<file path="src/rtl/mul_seq_radix4_if.sv">
// rtl/mul_seq_radix4_if.sv - operand/product handshake bundle for mul_seq_radix4
// master drives operands and product acceptance; slave is the multiplier.

interface mul_seq_radix4_if #(
  parameter int A_W = 8,
  parameter int B_W = 8
);
  logic                 i_valid;
  logic                 o_ready;
  logic [A_W-1:0]       i_a;
  logic [B_W-1:0]       i_b;
  logic                 o_valid;
  logic                 i_ready;
  logic [A_W+B_W-1:0]   o_ab;
  logic                 o_busy;

  modport master (
    output i_valid, i_a, i_b, i_ready,
    input  o_ready, o_valid, o_ab, o_busy
  );

  modport slave (
    input  i_valid, i_a, i_b, i_ready,
    output o_ready, o_valid, o_ab, o_busy
  );
endinterface

</file>
<file path="src/rtl/mul_seq_radix4.sv">
// rtl/mul_seq_radix4.sv - iterative radix-4 multiplier, one 2-bit B digit per cycle
// Optional macro MUL_SEQ_SIGNED_EN: two's complement operands via magnitude/sign.

module mul_2x2 #(
  parameter int APPROX = 0
) (
  input  logic [1:0] a_i,
  input  logic [1:0] b_i,
  output logic [3:0] p_o
);
  // UDM cell: only 3*3 deviates, giving 7 so the result fits in 3 bits
  always_comb begin
    p_o = {2'b00, a_i} * {2'b00, b_i};
    if ((APPROX != 0) && (&a_i) && (&b_i)) begin
      p_o = 4'd7;
    end
  end
endmodule

module mul_seq_radix4 #(
  parameter int A_W    = 8,
  parameter int B_W    = 8,
  parameter int APPROX = 0
) (
  input  logic             i_clk,
  input  logic             i_rst,
  mul_seq_radix4_if.slave  bus
);
  localparam int N     = B_W / 2;
  localparam int P_W   = A_W + B_W;
  localparam int PP_W  = A_W + 2;
  localparam int CELLS = A_W / 2;
  localparam int CNT_W = (N > 1) ? $clog2(N) : 1;
  localparam logic [CNT_W-1:0] CNT_LAST = CNT_W'(N - 1);

  typedef enum logic [1:0] {
    S_IDLE,
    S_CALC,
    S_DONE
  } state_t;

  state_t           state_q, state_d;
  logic [A_W-1:0]   a_q, a_d;
  logic [B_W-1:0]   b_q, b_d;
  logic [P_W-1:0]   acc_q, acc_d;
  logic [P_W-1:0]   ab_q, ab_d;
  logic [CNT_W-1:0] cnt_q, cnt_d;

  logic [A_W-1:0]   a_in;
  logic [B_W-1:0]   b_in;
  logic [B_W-1:0]   b_shift;
  logic [1:0]       digit;
  logic [3:0]       cell_p [CELLS];
  logic [PP_W-1:0]  pp;
  logic [P_W-1:0]   acc_sum;
  logic [P_W-1:0]   prod_fin;
  logic             ready, valid, busy;

`ifdef MUL_SEQ_SIGNED_EN
  logic sign_q, sign_d;

  // negation of the most-negative value wraps to 2^(W-1), the correct magnitude
  assign a_in     = bus.i_a[A_W-1] ? -bus.i_a : bus.i_a;
  assign b_in     = bus.i_b[B_W-1] ? -bus.i_b : bus.i_b;
  assign prod_fin = sign_q ? -acc_sum : acc_sum;
`else
  assign a_in     = bus.i_a;
  assign b_in     = bus.i_b;
  assign prod_fin = acc_sum;
`endif

  assign b_shift = b_q >> {cnt_q, 1'b0};
  assign digit   = b_shift[1:0];

  for (genvar k = 0; k < CELLS; k++) begin : g_cell
    mul_2x2 #(
      .APPROX (APPROX)
    ) u_cell (
      .a_i (a_q[2*k +: 2]),
      .b_i (digit),
      .p_o (cell_p[k])
    );
  end

  always_comb begin
    pp = '0;
    for (int k = 0; k < CELLS; k++) begin
      pp = pp + (PP_W'(cell_p[k]) << (2 * k));
    end
    acc_sum = acc_q + (P_W'(pp) << {cnt_q, 1'b0});
  end

  always_comb begin
    state_d = state_q;
    a_d     = a_q;
    b_d     = b_q;
    acc_d   = acc_q;
    cnt_d   = cnt_q;
    ab_d    = ab_q;
`ifdef MUL_SEQ_SIGNED_EN
    sign_d  = sign_q;
`endif
    ready   = 1'b0;
    valid   = 1'b0;
    busy    = 1'b0;

    case (state_q)
      S_IDLE: begin
        ready = 1'b1;
        if (bus.i_valid) begin
          a_d     = a_in;
          b_d     = b_in;
          acc_d   = '0;
          cnt_d   = '0;
`ifdef MUL_SEQ_SIGNED_EN
          sign_d  = bus.i_a[A_W-1] ^ bus.i_b[B_W-1];
`endif
          state_d = S_CALC;
        end
      end
      S_CALC: begin
        busy  = 1'b1;
        acc_d = acc_sum;
        cnt_d = cnt_q + CNT_W'(1);
        if (cnt_q == CNT_LAST) begin
          // product register is separate so it survives the next accept
          ab_d    = prod_fin;
          cnt_d   = '0;
          state_d = S_DONE;
        end
      end
      S_DONE: begin
        busy  = 1'b1;
        valid = 1'b1;
        if (bus.i_ready) begin
          state_d = S_IDLE;
        end
      end
      default: begin
        state_d = S_IDLE;
      end
    endcase
  end

  always_ff @(posedge i_clk) begin
    if (i_rst) begin
      state_q <= S_IDLE;
      a_q     <= '0;
      b_q     <= '0;
      acc_q   <= '0;
      cnt_q   <= '0;
      ab_q    <= '0;
`ifdef MUL_SEQ_SIGNED_EN
      sign_q  <= 1'b0;
`endif
    end else begin
      state_q <= state_d;
      a_q     <= a_d;
      b_q     <= b_d;
      acc_q   <= acc_d;
      cnt_q   <= cnt_d;
      ab_q    <= ab_d;
`ifdef MUL_SEQ_SIGNED_EN
      sign_q  <= sign_d;
`endif
    end
  end

  assign bus.o_ready = ready;
  assign bus.o_valid = valid;
  assign bus.o_busy  = busy;
  assign bus.o_ab    = ab_q;
endmodule
</file>
<file path="src/flat_wrapper.sv">
// flat-port wrapper written by rule: the top's interface ports become plain ports
module mul_seq_radix4_flat 
#(
  parameter int A_W    = 8,
  parameter int B_W    = 8,
  parameter int APPROX = 0
)
  (i_clk, i_rst, bus_i_valid, bus_i_a, bus_i_b, bus_i_ready, bus_o_ready, bus_o_valid, bus_o_ab, bus_o_busy);
  mul_seq_radix4_if #(.A_W(A_W), .B_W(B_W)) bus_i ();
  input  logic i_clk;
  input  logic i_rst;
  input wire logic [$bits(bus_i.i_valid)-1:0] bus_i_valid;
  input wire logic [$bits(bus_i.i_a)-1:0] bus_i_a;
  input wire logic [$bits(bus_i.i_b)-1:0] bus_i_b;
  input wire logic [$bits(bus_i.i_ready)-1:0] bus_i_ready;
  output wire logic [$bits(bus_i.o_ready)-1:0] bus_o_ready;
  output wire logic [$bits(bus_i.o_valid)-1:0] bus_o_valid;
  output wire logic [$bits(bus_i.o_ab)-1:0] bus_o_ab;
  output wire logic [$bits(bus_i.o_busy)-1:0] bus_o_busy;
  assign bus_i.i_valid = bus_i_valid;
  assign bus_i.i_a = bus_i_a;
  assign bus_i.i_b = bus_i_b;
  assign bus_i.i_ready = bus_i_ready;
  assign bus_o_ready = bus_i.o_ready;
  assign bus_o_valid = bus_i.o_valid;
  assign bus_o_ab = bus_i.o_ab;
  assign bus_o_busy = bus_i.o_busy;
  mul_seq_radix4 #(.A_W(A_W), .B_W(B_W), .APPROX(APPROX)) u_core (.i_clk(i_clk), .i_rst(i_rst), .bus(bus_i));
endmodule
</file>
<file path="config.mk">
export PLATFORM = asap7
export DESIGN_NAME = mul_seq_radix4_flat
export DESIGN_NICKNAME = d
export VERILOG_FILES = /design/src/rtl/mul_seq_radix4_if.sv /design/src/rtl/mul_seq_radix4.sv /design/src/flat_wrapper.sv
export SDC_FILE = /design/constraint.sdc
export NUM_CORES = 1
export LEC_CHECK = 0
export ABC_AREA = 1
export CAP_MARGIN = 20
export CORE_MARGIN = 1.2
export CORE_UTILIZATION = 38
export CORNER = WC
export CTS_CLUSTER_SIZE = 28
export DETAILED_ROUTE_END_ITERATION = 10
export DONT_BUFFER_PORTS = 1
export PLACE_DENSITY = 0.64
export SETUP_SLACK_MARGIN = 5.0
export SLEW_MARGIN = 20
export SYNTH_ARGS = -nofsm -noshare
export SYNTH_HDL_FRONTEND = slang
export SYNTH_SLANG_ARGS = --single-unit
export TNS_END_PERCENT = 30
</file>
<file path="constraint.sdc">
# times in ps, capacitances in fF
create_clock -name i_clk -period 951 [get_ports i_clk]
set_clock_uncertainty 15 [all_clocks]
set_input_delay 47.55 -clock i_clk [delete_from_list [all_inputs] [get_ports i_clk]]
set_output_delay 47.55 -clock i_clk [all_outputs]
set_load 1 [all_outputs]
</file>
# After elaboration in Yosys (flattened, before gate mapping)
# Index checks and enable logic that the tools add are counted.
[totals] register_bits=52 in_bits=20 output_inout_bits=19
[op_classes] n_addsub=5 n_mul=4 n_eq_ne=6 n_shift=2 mux=12 n_reduce_logical=7
[op_table] op="16-bit one-hot mux with 2 select lines" count=1
[op_table] op="16-bit adder" count=1
[op_table] op="2-bit by 2-bit multiplier with 4-bit output" count=4
[op_table] op="16-bit 2-to-1 mux" count=1
[op_table] op="10-bit by 3-bit left shift with 16-bit output" count=1
[op_table] op="10-bit adder" count=1
[op_table] op="10-bit by 8-bit adder with 10-bit output" count=1
[op_table] op="2-bit 2-to-1 mux" count=5
[op_table] op="8-bit by 3-bit >> shifter with 2-bit output" count=1
[op_table] op="4-bit by 6-bit adder with 7-bit output" count=1
[op_table] op="2-bit one-hot mux with 3 select lines" count=1
[op_table] op="2-bit AND reduction" count=3
[op_table] op="2-bit equality test (second input constant)" count=2
[op_table] op="2-bit != test (second input constant)" count=2
[op_table] op="2-bit one-hot mux with 2 select lines" count=1
[op_table] op="1-bit 2-to-1 mux" count=3
[op_table] op="3-bit AND reduction" count=1
[op_table] op="2-bit by 1-bit adder with 2-bit output (second input constant)" count=1
[op_table] op="2-bit by 1-bit equality test with 1-bit output (second input constant)" count=1
[op_table] op="2-bit logical NOT" count=1
[op_table] op="2-bit by 1-bit != test with 1-bit output (second input constant)" count=1
[op_table] op="2-bit nonzero test" count=1
[op_table] op="2-bit OR reduction" count=1

# Logic depth before layout (Yosys ltp)
# Gate-level depths: netlist (run 1).
[depth] word_depth=8 depth_mapped=28 depth_no_buf=27

# By module
# A second synthesis (run 1) with hierarchy kept.
[unflattened] cells_unflattened=627 area_unflattened_um2=69.517
[modules_own_cells] mod="mul_seq_radix4" instances=1 cells_per_inst=599 area_each_um2=65.785
[modules_own_cells] mod="mul_2x2" instances=4 cells_per_inst=7 area_each_um2=0.933

# Worst setup path after synthesis (run 1)
# Ideal clock, no wire load.
[synth_path] path_kind="reg2reg" from="register u_core.cnt_q[0]" to="register u_core.acc_q[10]" setup_ps=28.1 t_arrival_ps=991.3 setup_slack_ps=-83.4 stages_incl_launch_ff=26 n_path_buf=1 synth_period_minus_slack_ps=1034.4 path_cell_list="DFFHQNx1 BUFx6f INVx5 NOR2x1 OAI21x1 NAND2x1 NAND2x1 INVx1 FAx1 AOI21x1 NOR2x1 OAI21x1 NOR2x2 FAx1 AND2x2 AOI21x1 AOI21x1 NAND2x1 NAND2x1 NOR2x1 OAI21x1 OAI21x1 NAND2x1 XOR2x2 AO21x1 AND2x2"
[synth_via] elab_chain_len=8
[synth_lines] item="start: declaration" line_no="mul_seq_radix4.sv:47" source="logic [CNT_W-1:0] cnt_q, cnt_d;"
[synth_lines] item="start signal: assignment" line_no="mul_seq_radix4.sv:161" source="cnt_q <= cnt_d;"
[synth_lines] item="8-bit by 3-bit >> shifter with 2-bit output" line_no="mul_seq_radix4.sv:72" source="assign b_shift = b_q >> {cnt_q, 1'b0};"
[synth_lines] item="2-bit by 2-bit multiplier with 4-bit output" line_no="mul_seq_radix4.sv:13" source="p_o = {2'b00, a_i} * {2'b00, b_i};"
[synth_lines] item="4-bit by 6-bit adder with 7-bit output" line_no="mul_seq_radix4.sv:88" source="pp = pp + (PP_W'(cell_p[k]) << (2 * k));"
[synth_lines] item="10-bit by 8-bit adder with 10-bit output" line_no="mul_seq_radix4.sv:88"
[synth_lines] item="10-bit adder" line_no="mul_seq_radix4.sv:88"
[synth_lines] item="10-bit by 3-bit left shift with 16-bit output (*)" line_no="mul_seq_radix4.sv:90" source="acc_sum = acc_q + (P_W'(pp) << {cnt_q, 1'b0});"
[synth_lines] item="16-bit adder (*)" line_no="mul_seq_radix4.sv:90"
[synth_lines] item="16-bit one-hot mux with 2 select lines (*)" line_no="mul_seq_radix4.sv:107" source="case (state_q)"
[synth_lines] item="end signal: assignment" line_no="mul_seq_radix4.sv:150" source="acc_q <= '0;"
[synth_lines] item="end signal: assignment" line_no="mul_seq_radix4.sv:160" source="acc_q <= acc_d;"
[synth_lines] item="end: declaration" line_no="mul_seq_radix4.sv:45" source="logic [P_W-1:0] acc_q, acc_d;"
# Mark *: on every way between the ends. The rest lies on a longest branch, timed or not.
# A chain may end at the register's enable or synchronous reset.

# Worst setup path in the final report (run 1)
[layout_path] from="register u_core.cnt_q[0]" to="register u_core.acc_q[11]"
# The elaborated chain is that of the path after synthesis.

==> flow_summary.toml, run 1 <==
[status]
outcome = "finished, violations left"
violations = "negative setup slack"

[route]
wl_m2_um = 503
route.m4.wl_um = 71
drtIter0Drc = 63
dr.pass1.iters = 3
viasPerCell = 6.12
vias = 5010
remaining_drc_errors = 0
wl_mm = 1.32
ant_nets = 0
highest_layer = "M5"
wl_m3_um = 717
wl_per_cell_um = 1.61

[yosys]
avgSynthCellArea_um2 = 0.114
synthTopCellsByArea = "DFFHQNx1, AOI21x1, OAI21x1"
synth_comb_area_leader = "compound AO/OA/AOI/OAI gates"
ys.flop_type = "DFFHQNx1"
yosysSeqAreaShare_pct = 23.1
syn_area_um2 = 65.6
synth-compound-area-share_pct = 32.8
synthAdderAreaFrac_pct = 2.18
synth-xor-area-share_pct = 4.16
async_reset_ff_share_pct = 0
ys_types = 35
syn_nets = 600
synth_top_area_share_pct = 23.1
synth_warnings = 1
synthSimpleGateAreaFrac_pct = 27.9
synthCells = 573
synth-seq-cells = 52
synth_top_cell_by_area = "DFFHQNx1"

[setup_path]
crit_required_ps = 1005
rr_worst_depth = 25
cp_max_fo = 5
worstSetupStartpoint = "u_core.cnt_q[0]"
end_kind = "flip-flop"
setup.worst_path.start_class = "flip-flop"
reg2reg_from = "u_core.cnt_q[0]"
crit_type = "flip-flop to flip-flop"
regToRegSetupSlack_ps = -30
timing.rr.end = "u_core.acc_q[11]"
crit_arrival_ps = 1035
setup.worst_path.end = "u_core.acc_q[11]"

[floorplanning]
die_area_um2 = 241
ios = 39
rows = 48
dieWidth_um = 15.5
start_util_pct = 38.7
core_area_um2 = 169
fp.dieH_um = 15.5

[layout]
syn_to_final_growth_pct = 22.9
diodes = 0
fillCellCount = 853
multiInputGateArea_um2 = 44.2
drive_above_1_share_pct = 39.9
fin_util_pct = 47.6
final_nets = 748
seq_area_um2 = 15.2

[sta]
period_share_pct = 103
min_period_ps = 981
fin_setup_tns_ps = -251
fmax_mhz = 1020
final_hold_viol_count = 0
hold_ws_ps = 10.2
setup_viol = 13
slew_headroom_pct = 41.0
worstMarginPinSlew_ps = 189
layout_setup_ws_ps = -29.9
rsz0062_at_grt = "true"
drv_slew = 0

[hold_path]
hp-class = "input pin to flip-flop"

[placement]
dp_slack_ps = -56.1
finalWeightedCongestion = 0.560
port_buffers = 0
place_hpwl_mm = 1.07

[pwr]
powerDensity_nw_per_um2 = 1650
power.leakage_uw = 1.11
ir_drop_mv = 0.661

[cts]
cts.sinks = 52
cts_tree = "done"
clock_latency_ps = 91
cts.htree.levels = 2
cts_root_buffer = "BUFx4"
numCtsBuffers = 5
clkTransAtPathRegs_ps = 52
cts_buffer_depth = 2

[global_routing]
grt_pass1_vias = 4921
grtUsageTotal_pct = 6.90
grt_max_degree = 22
overflow = 0
grt_pass1_wl_mm = 2.23

[job]
max_cap_viol_count = 0
==> critical path: stages, from the launching register on <==
cell      delay, ps
DFFHQNx2        110
BUFx6f           43
INVx8            15
NOR2x2           13
OAI21x1          29
NAND2x1          24
NAND2x1          27
INVx1            22
FAx1             92
AND2x2           44
AO21x1           36
OR2x2            41
FAx1             47
FAx1             47
FAx1             41
BUFx3            44
AND2x4           29
INVx2            10
OAI21x1          11
OAI21x1          22
OAI21x1          23
AOI21x1          21
OAI21x1          45
XOR2x2           47
AO21x1           27
AND2x2           30
==> timing repair <==
action,CTS,global route
endpoints found under the hold margin,26,0
hold buffers,63,0
setup buffers,3,5
cloned,1,0
gates resized for setup,4,4
pin swaps,18,20
setup endpoints to repair,17,20
==> power by group <==
| part | switching (µW) | internal (µW) | total [µW] |
|---|---|---|---|
| combinational | 22.3 | 18.3 | 41.6 |
| sequential | 1.88 | 53.2 | 55.2 |
| clock | 19.0 | 17.2 | 36.2 |
==> kinds of logic (layout without fill, tap and decap cells) <==
group                      count (synthesis)  after routing
AOI/OAI and AO/OA                        190            190
xor gates and xnor gates                  17             17
adders and majority gates                  7              7
buffers and inverters                    122            271
DFF                                       52             52
and+or+nand+nor                          185            185
==> how the worst min path moves through the flow <==
| stage | to | start | slack, ps | cells past startpoint |
|---|---|---|---|---|
| after detailed placement | u_core.acc_q[14] | i_rst | 27 | 1 |
| final | u_core.bus.o_ab[12] | i_rst | 10 | 5 |
| after floorplan | u_core.a_q[6] | bus_i_a[6] | 50 | 1 |
| after global placement | u_core.acc_q[14] | i_rst | 26 | 1 |
| after global routing | u_core.bus.o_ab[15] | i_rst | 8 | 5 |
| after CTS | u_core.bus.o_ab[12] | i_rst | 7 | 5 |
==> per-stage QoR <==
step / power [µW] / std cells / cell area, µm²
after floorplan: 87.8 / 573 / 65.7
after global placement: 94.2 / 738 / 73.7
after detailed placement: 94.6 / 738 / 73.7
after CTS: 133 / 813 / 80.1
after global routing: 137 / 818 / 80.6
final: 133 / 818 / 80.6
==> layout by cell type, fill, tap and decap left out, types with 3 or more instances in the layout <==
cell type / count
BUFx2: 144
INVx1: 90
AOI21x1: 68
NAND2x1: 59
OAI21x1: 53
NOR2x1: 51
DFFHQNx1: 51
OA21x2: 32
AND2x2: 26
AO21x1: 15
XOR2x2: 14
BUFx3: 14
NOR2x2: 12
NAND2x2: 10
INVx2: 9
AND3x1: 9
NAND3x1: 8
AO22x1: 8
AO32x1: 7
FAx1: 7
BUFx4: 5
BUFx6f: 4
XNOR2x2: 3
OR2x2: 3
==> flip-flops by register name, indices dropped and copies added, names as in the netlist <==
register,count
u_core.cnt_q,2
u_core.bus.o_ab,16
u_core.a_q,8
u_core.b_q,8
u_core.state_q,2
u_core.acc_q,16
==> final cells by class <==
| type | count | share of cell area, % |
|---|---|---|
| clock buffers | 6 | 1.18 |
| clock inverters | 2 | 0.561 |
| inverters | 101 | 5.81 |
| multi-input cells | 399 | 54.9 |
| flip-flops and latches | 52 | 18.8 |
| well taps | 96 | 3.47 |
| repair buffers | 162 | 15.3 |
==> cell usage after synthesis, types with 2 or more instances <==
cell type	count
NAND2x2	10
NAND3x1	8
OR2x2	3
AO32x1	7
INVx1	92
OA211x2	2
OAI22x1	2
XOR2x2	14
OR3x1	2
DFFHQNx1	52
NOR2x2	9
OA21x2	32
FAx1	7
INVx2	7
AND3x1	9
OAI21x1	53
NOR2x1	54
AO22x1	9
BUFx2	17
AOI21x1	68
NOR3x1	2
AO21x1	15
AND2x2	27
XNOR2x2	3
NAND2x1	59
==> layer usage <==
metal	vias to the layer above	GRT usage [%]
M1	2118	-
M2	2715	14.7
M3	151	15.4
M4	26	1.77
M5	0	1.11
M6	0	0
M7	-	0
Power figures use the tool's default switching activity.
==> run 2: changes to the inputs <==
Settings changed: CORE_UTILIZATION 38 to 40, PLACE_DENSITY 0.64 to 0.66, REMOVE_ABC_BUFFERS set to 1.
==> run 2 against run 1 <==
  * The run still ends with negative setup slack unresolved
  * Global-route usage increased by 0.55 points
  * Via count decreased by 0.58%
  * First-iteration DRC count decreased by 6.3%
  * Largest power group unchanged
==> flow_summary.toml, run 2 (same netlist as run 1, synthesis figures left out) <==
[status]
outcome = "finished, violations left"
violations = "negative setup slack"

[placement]
placed_cell_area_um2 = 72.9
port_buffers = 0
finalWeightedCongestion = 0.538
place_hpwl_mm = 1.05
dp_cells = 728

[global_routing]
grtUsageTotal_pct = 7.45
grt_max_degree = 22
grt_pass1_wl_mm = 2.23
overflow = 0
grt_pass1_vias = 4834

[layout]
fin_util_pct = 50.0
fin_cells = 803
final_cell_mix = "BUFx2, INVx1, AOI21x1"
final_nets = 737
seq_area_um2 = 15.2
fillCellCount = 772
syn_to_final_growth_pct = 20.7
mostFrequentLayoutCell = "BUFx2"
diodes = 0
design_area_um2 = 79.2
multiInputGateArea_um2 = 44.0
drive_above_1_share_pct = 38.4

[route]
ant_nets = 0
remaining_drc_errors = 0
dr.pass1.iters = 4
wl_m2_um = 497
wl_mm = 1.32
drtIter0Drc = 59
vias = 4981
route.m4.wl_um = 69
wl_per_cell_um = 1.65
viasPerCell = 6.20
wl_m3_um = 712

[setup_path]
end_kind = "flip-flop"
critPathBufInv = 3
path_cells = "BUFx6f, BUFx6f, NAND2x2, AOI21x1, OAI21x1, NOR2x2, FAx1, AND2x2, AO21x1, OR2x2, FAx1, FAx1, FAx1, BUFx3, FAx1, NOR2x1, OAI21x1, OAI21x1, NAND2x1, XOR2x2, AO21x1, AND2x2"
crit_top_cell = "FAx1"
timing.rr.end = "u_core.acc_q[10]"
crit_type = "flip-flop to flip-flop"
setup.worst_path.start_class = "flip-flop"
cp_max_fo = 5
reg2reg_from = "u_core.cnt_q[0]"
worstSetupStartpoint = "u_core.cnt_q[0]"
regToRegSetupSlack_ps = -53
path_depth = 22
path_delay_family = "adder cells"
crit_required_ps = 1007
max_stage_delay_ps = 108
rr_worst_depth = 22
setup.worst_path.end = "u_core.acc_q[10]"
crit_slowest_cell = "DFFHQNx2"
crit_arrival_ps = 1060

[cts]
clkTransAtPathRegs_ps = 48
cts.sinks = 52
clock_latency_ps = 90
cts.htree.levels = 2
cts_root_buffer = "BUFx4"
cts_buffer_depth = 2
cts_tree = "done"
numCtsBuffers = 5

[sta]
period_share_pct = 106
layout_setup_ws_ps = -53.0
worstMarginPinSlew_ps = 190
setup_viol = 16
drv_slew = 0
fmax_mhz = 996
rsz0062_at_grt = "true"
slew_headroom_pct = 40.6
fin_setup_tns_ps = -526
min_period_ps = 1004
final_hold_viol_count = 0

[pwr]
powerDensity_nw_per_um2 = 1610
ir_drop_mv = 0.591
p_total_uw = 128
power.leakage_uw = 1.07

[floorplanning]
fp.dieH_um = 15.2
start_util_pct = 41.4
die_area_um2 = 231
rows = 46
dieWidth_um = 15.2
core_area_um2 = 158
ios = 39

[hold_path]
hp-class = "input pin to flip-flop"

[job]
max_cap_viol_count = 0
==> run 2: cell count changes in the layout (fill, tap and decap cells not counted), sizes merged <==
cell / change
BUF: -10
INV: -1
==> run 2: worst min-delay path by stage <==
stage | start | cells past startpoint | end | slack (ps)
after floorplan | i_rst | 1 | u_core.acc_q[12] | 24
after global placement | i_rst | 1 | u_core.acc_q[14] | 28
after detailed placement | i_rst | 1 | u_core.acc_q[12] | 28
after CTS | bus_i_a[6] | 4 | u_core.a_q[6] | 21
after global routing | bus_i_valid | 4 | u_core.acc_q[7] | 19
final | bus_i_a[6] | 4 | u_core.a_q[6] | 25
==> run 2: layout make-up <==
cell class,count,area share (%)
clock inverter,1,0.405
timing repair buffer,151,14.6
tap,92,3.39
sequential,52,19.2
inverter,101,5.84
clock buffer,7,0.994
multi-input combinational,399,55.6
==> run 2: report_power, final <==
part	internal [µW]	total (µW)	switching (µW)
combinational	18.7	42.1	22.5
clock	12.4	30.4	17.9
sequential	53.2	55.1	1.82
==> run 2: timing repair <==
| action | in CTS | in global routing |
|---|---|---|
| setup buffers | 6 | 6 |
| pin swaps | 20 | 14 |
| endpoints found under the hold margin | 26 | 0 |
| resized for setup | 4 | 3 |
| hold buffers | 52 | 0 |
| cloned | 1 | 0 |
| endpoints found under the setup margin | 17 | 21 |
==> run 2: routing by layer <==
metal	track usage (%)	vias to the layer above	share of wire, %
M1	-	2096	-
M7	0	-	0
M3	16.7	158	54
M2	15.5	2694	38
M6	0	0	0
M5	2.01	0	3.4
M4	1.54	33	5.2
==> run 2: stage by stage <==
stage / setup WS (ps) / hold WS, ps
floorplan: -303 / 23.9
global placement: -47.8 / 27.7
detailed placement: -54.2 / 28.4
CTS: -53.8 / 21.1
global route: -89.5 / 19.3
finish: -53.0 / 24.6
==> run 2: worst register-to-register path: cells and delay by family (launching register included) <==
kind	cells	stage delay (ps)
compound gates	6	164
buf+inv	3	122
xor+xnor	1	57
simple gates	7	220
fa+ha+maj	5	301
flops	1	108
==> run 3: changes to the inputs <==
Settings changed: CTS_BUF_LIST set to BUFx2_ASAP7_75t_R.
==> run 3 against run 2 <==
  * The flow still finishes with violations (negative setup slack)
  * Power is 5.0% lower
  * Non-clock buffer count stayed put
  * Sequential share of layout area is 0.082 points higher
  * Combinational power hardly changed
  * First-iteration DRC count is 1.7% lower
  * Register-to-register slack worse by 3 ps
  * Die area stayed put
  * Flip-flop and latch count stayed put
  * Final cell count stayed put
  * Count of clock-buffer cells in the layout is 1 lower
  * Sequential power hardly changed
  * Worst hold slack worse by 15 ps
  * Largest power group unchanged
==> flow_summary.toml, run 3 (same netlist as run 1, synthesis figures left out) <==
[cts]
clock_latency_ps = 96
cts_buffer_depth = 2
cts.sinks = 52
cts_tree = "done"
cts.htree.levels = 2
cts_root_buffer = "BUFx2"
numCtsBuffers = 5
clkTransAtPathRegs_ps = 82

[route]
remaining_drc_errors = 0
wl_m2_um = 500
dr.pass1.iters = 4
viasPerCell = 6.18
wl_mm = 1.32
vias = 4959
ant_nets = 0
drtIter0Drc = 58
route.m4.wl_um = 63
wl_per_cell_um = 1.64
wl_m3_um = 708

[pwr]
p_total_uw = 121
power.leakage_uw = 1.06
ir_drop_mv = 0.518
powerDensity_nw_per_um2 = 1540

[global_routing]
grt_max_degree = 22
grt_pass1_vias = 4852
grt_pass1_wl_mm = 2.23
overflow = 0
grtUsageTotal_pct = 7.42

[floorplanning]
fp.dieH_um = 15.2
dieWidth_um = 15.2
die_area_um2 = 231
ios = 39
rows = 46
core_area_um2 = 158
start_util_pct = 41.4

[placement]
place_hpwl_mm = 1.05
dp_slack_ps = -54.2
finalWeightedCongestion = 0.538
port_buffers = 0

[job]
max_cap_viol_count = 0

[sta]
setup_viol = 16
fmax_mhz = 993
min_period_ps = 1007
period_share_pct = 106
slew_headroom_pct = 40.9
final_hold_viol_count = 0
layout_setup_ws_ps = -56.3
rsz0062_at_grt = "true"
worstMarginPinSlew_ps = 189
drv_slew = 0

[setup_path]
path_cells = "BUFx6f, BUFx6f, NAND2x2, AOI21x1, OAI21x1, NOR2x2, FAx1, AND2x2, AO21x1, OR2x2, FAx1, FAx1, FAx1, BUFx3, FAx1, NOR2x1, OAI21x1, OAI21x1, NAND2x1, XOR2x2, AO21x1, AND2x2"
crit_required_ps = 1013
setup.worst_path.start_class = "flip-flop"
crit_type = "flip-flop to flip-flop"
worstSetupStartpoint = "u_core.cnt_q[0]"
reg2reg_from = "u_core.cnt_q[0]"
cp_max_fo = 5
crit_top_cell = "FAx1"
max_stage_delay_ps = 115
crit_slowest_cell = "DFFHQNx2"
crit_arrival_ps = 1070
end_kind = "flip-flop"
critPathBufInv = 3
path_delay_family = "adder cells"

[layout]
final_nets = 737
final_cell_mix = "BUFx2, INVx1, AOI21x1"
diodes = 0
fillCellCount = 771
drive_above_1_share_pct = 38.4
mostFrequentLayoutCell = "BUFx2"
syn_to_final_growth_pct = 20.2

[status]
outcome = "finished, violations left"
violations = "negative setup slack"

[hold_path]
min_from = "bus_i_a[6]"
hp-class = "input pin to flip-flop"
[run 3: report_power, final]
part           switching, µW  internal, µW
combinational           22.4          18.6
sequential              1.83          53.4
clock                   17.9          6.04
[run 3: per-stage QoR]
step           utilization [%]  setup TNS, ps  cells  instance area [µm²]  hold slack (ps)
2_1_floorplan                -          -5571    552                 63.7             23.9
3_3_place_gp              46.0           -438    728                 72.9             27.7
3_5_place_dp              46.0           -514    728                 72.9             28.4
4_1_cts                   49.4           -686    795                 78.1             4.48
5_1_grt                   49.8          -1405    803                 78.8            0.334
6_report                  49.8           -591    803                 78.8             9.32
[run 3: routing by layer]
layer	vias to the layer above	share of wire [%]	global-route usage, %
M7	-	0	0
M6	0	0	0
M5	0	3.4	2.01
M4	33	4.8	1.52
M3	153	54	16.8
M2	2677	38	15.3
M1	2096	-	-
[run 3: worst reg2reg max path, stage delays in order, from the launching register on]
cell and delay [ps]:
DFFHQNx2 115, BUFx6f 42, BUFx6f 32, NAND2x2 17, AOI21x1 19, OAI21x1 31
NOR2x2 26, FAx1 106, AND2x2 48, AO21x1 36, OR2x2 41, FAx1 49
FAx1 48, FAx1 63, BUFx3 47, FAx1 33, NOR2x1 31, OAI21x1 22
OAI21x1 28, NAND2x1 28, XOR2x2 57, AO21x1 28, AND2x2 30
[run 3: cell type report]
cell class,count,area [µm²],area share (%)
flip-flops and latches,52,15.2,19.3
clock inverters,2,0.379,0.481
well taps,92,2.68,3.40
repair buffers,151,11.5,14.6
multi-input cells,399,44.0,55.9
inverters,101,4.62,5.86
clock buffers,6,0.437,0.555
[run 3: repair_timing]
action | in CTS | in global routing
gates resized for setup | 4 | 2
setup buffers | 6 | 6
gates cloned | 1 | 0
hold endpoints to repair | 38 | 0
endpoints found under the setup margin | 18 | 22
hold buffers | 52 | 0
pin swaps | 20 | 16
[run 3: worst paths after layout]
| path | slack [ps] | to | cells past startpoint |
|---|---|---|---|
| max | -56 | u_core.acc_q[10] | 22 |
| min | 9 | u_core.a_q[6] | 4 |
| max reg2reg | -56 | u_core.acc_q[10] | 22 |
| min reg2reg | 60 | u_core.bus.o_ab[8] | 1 |
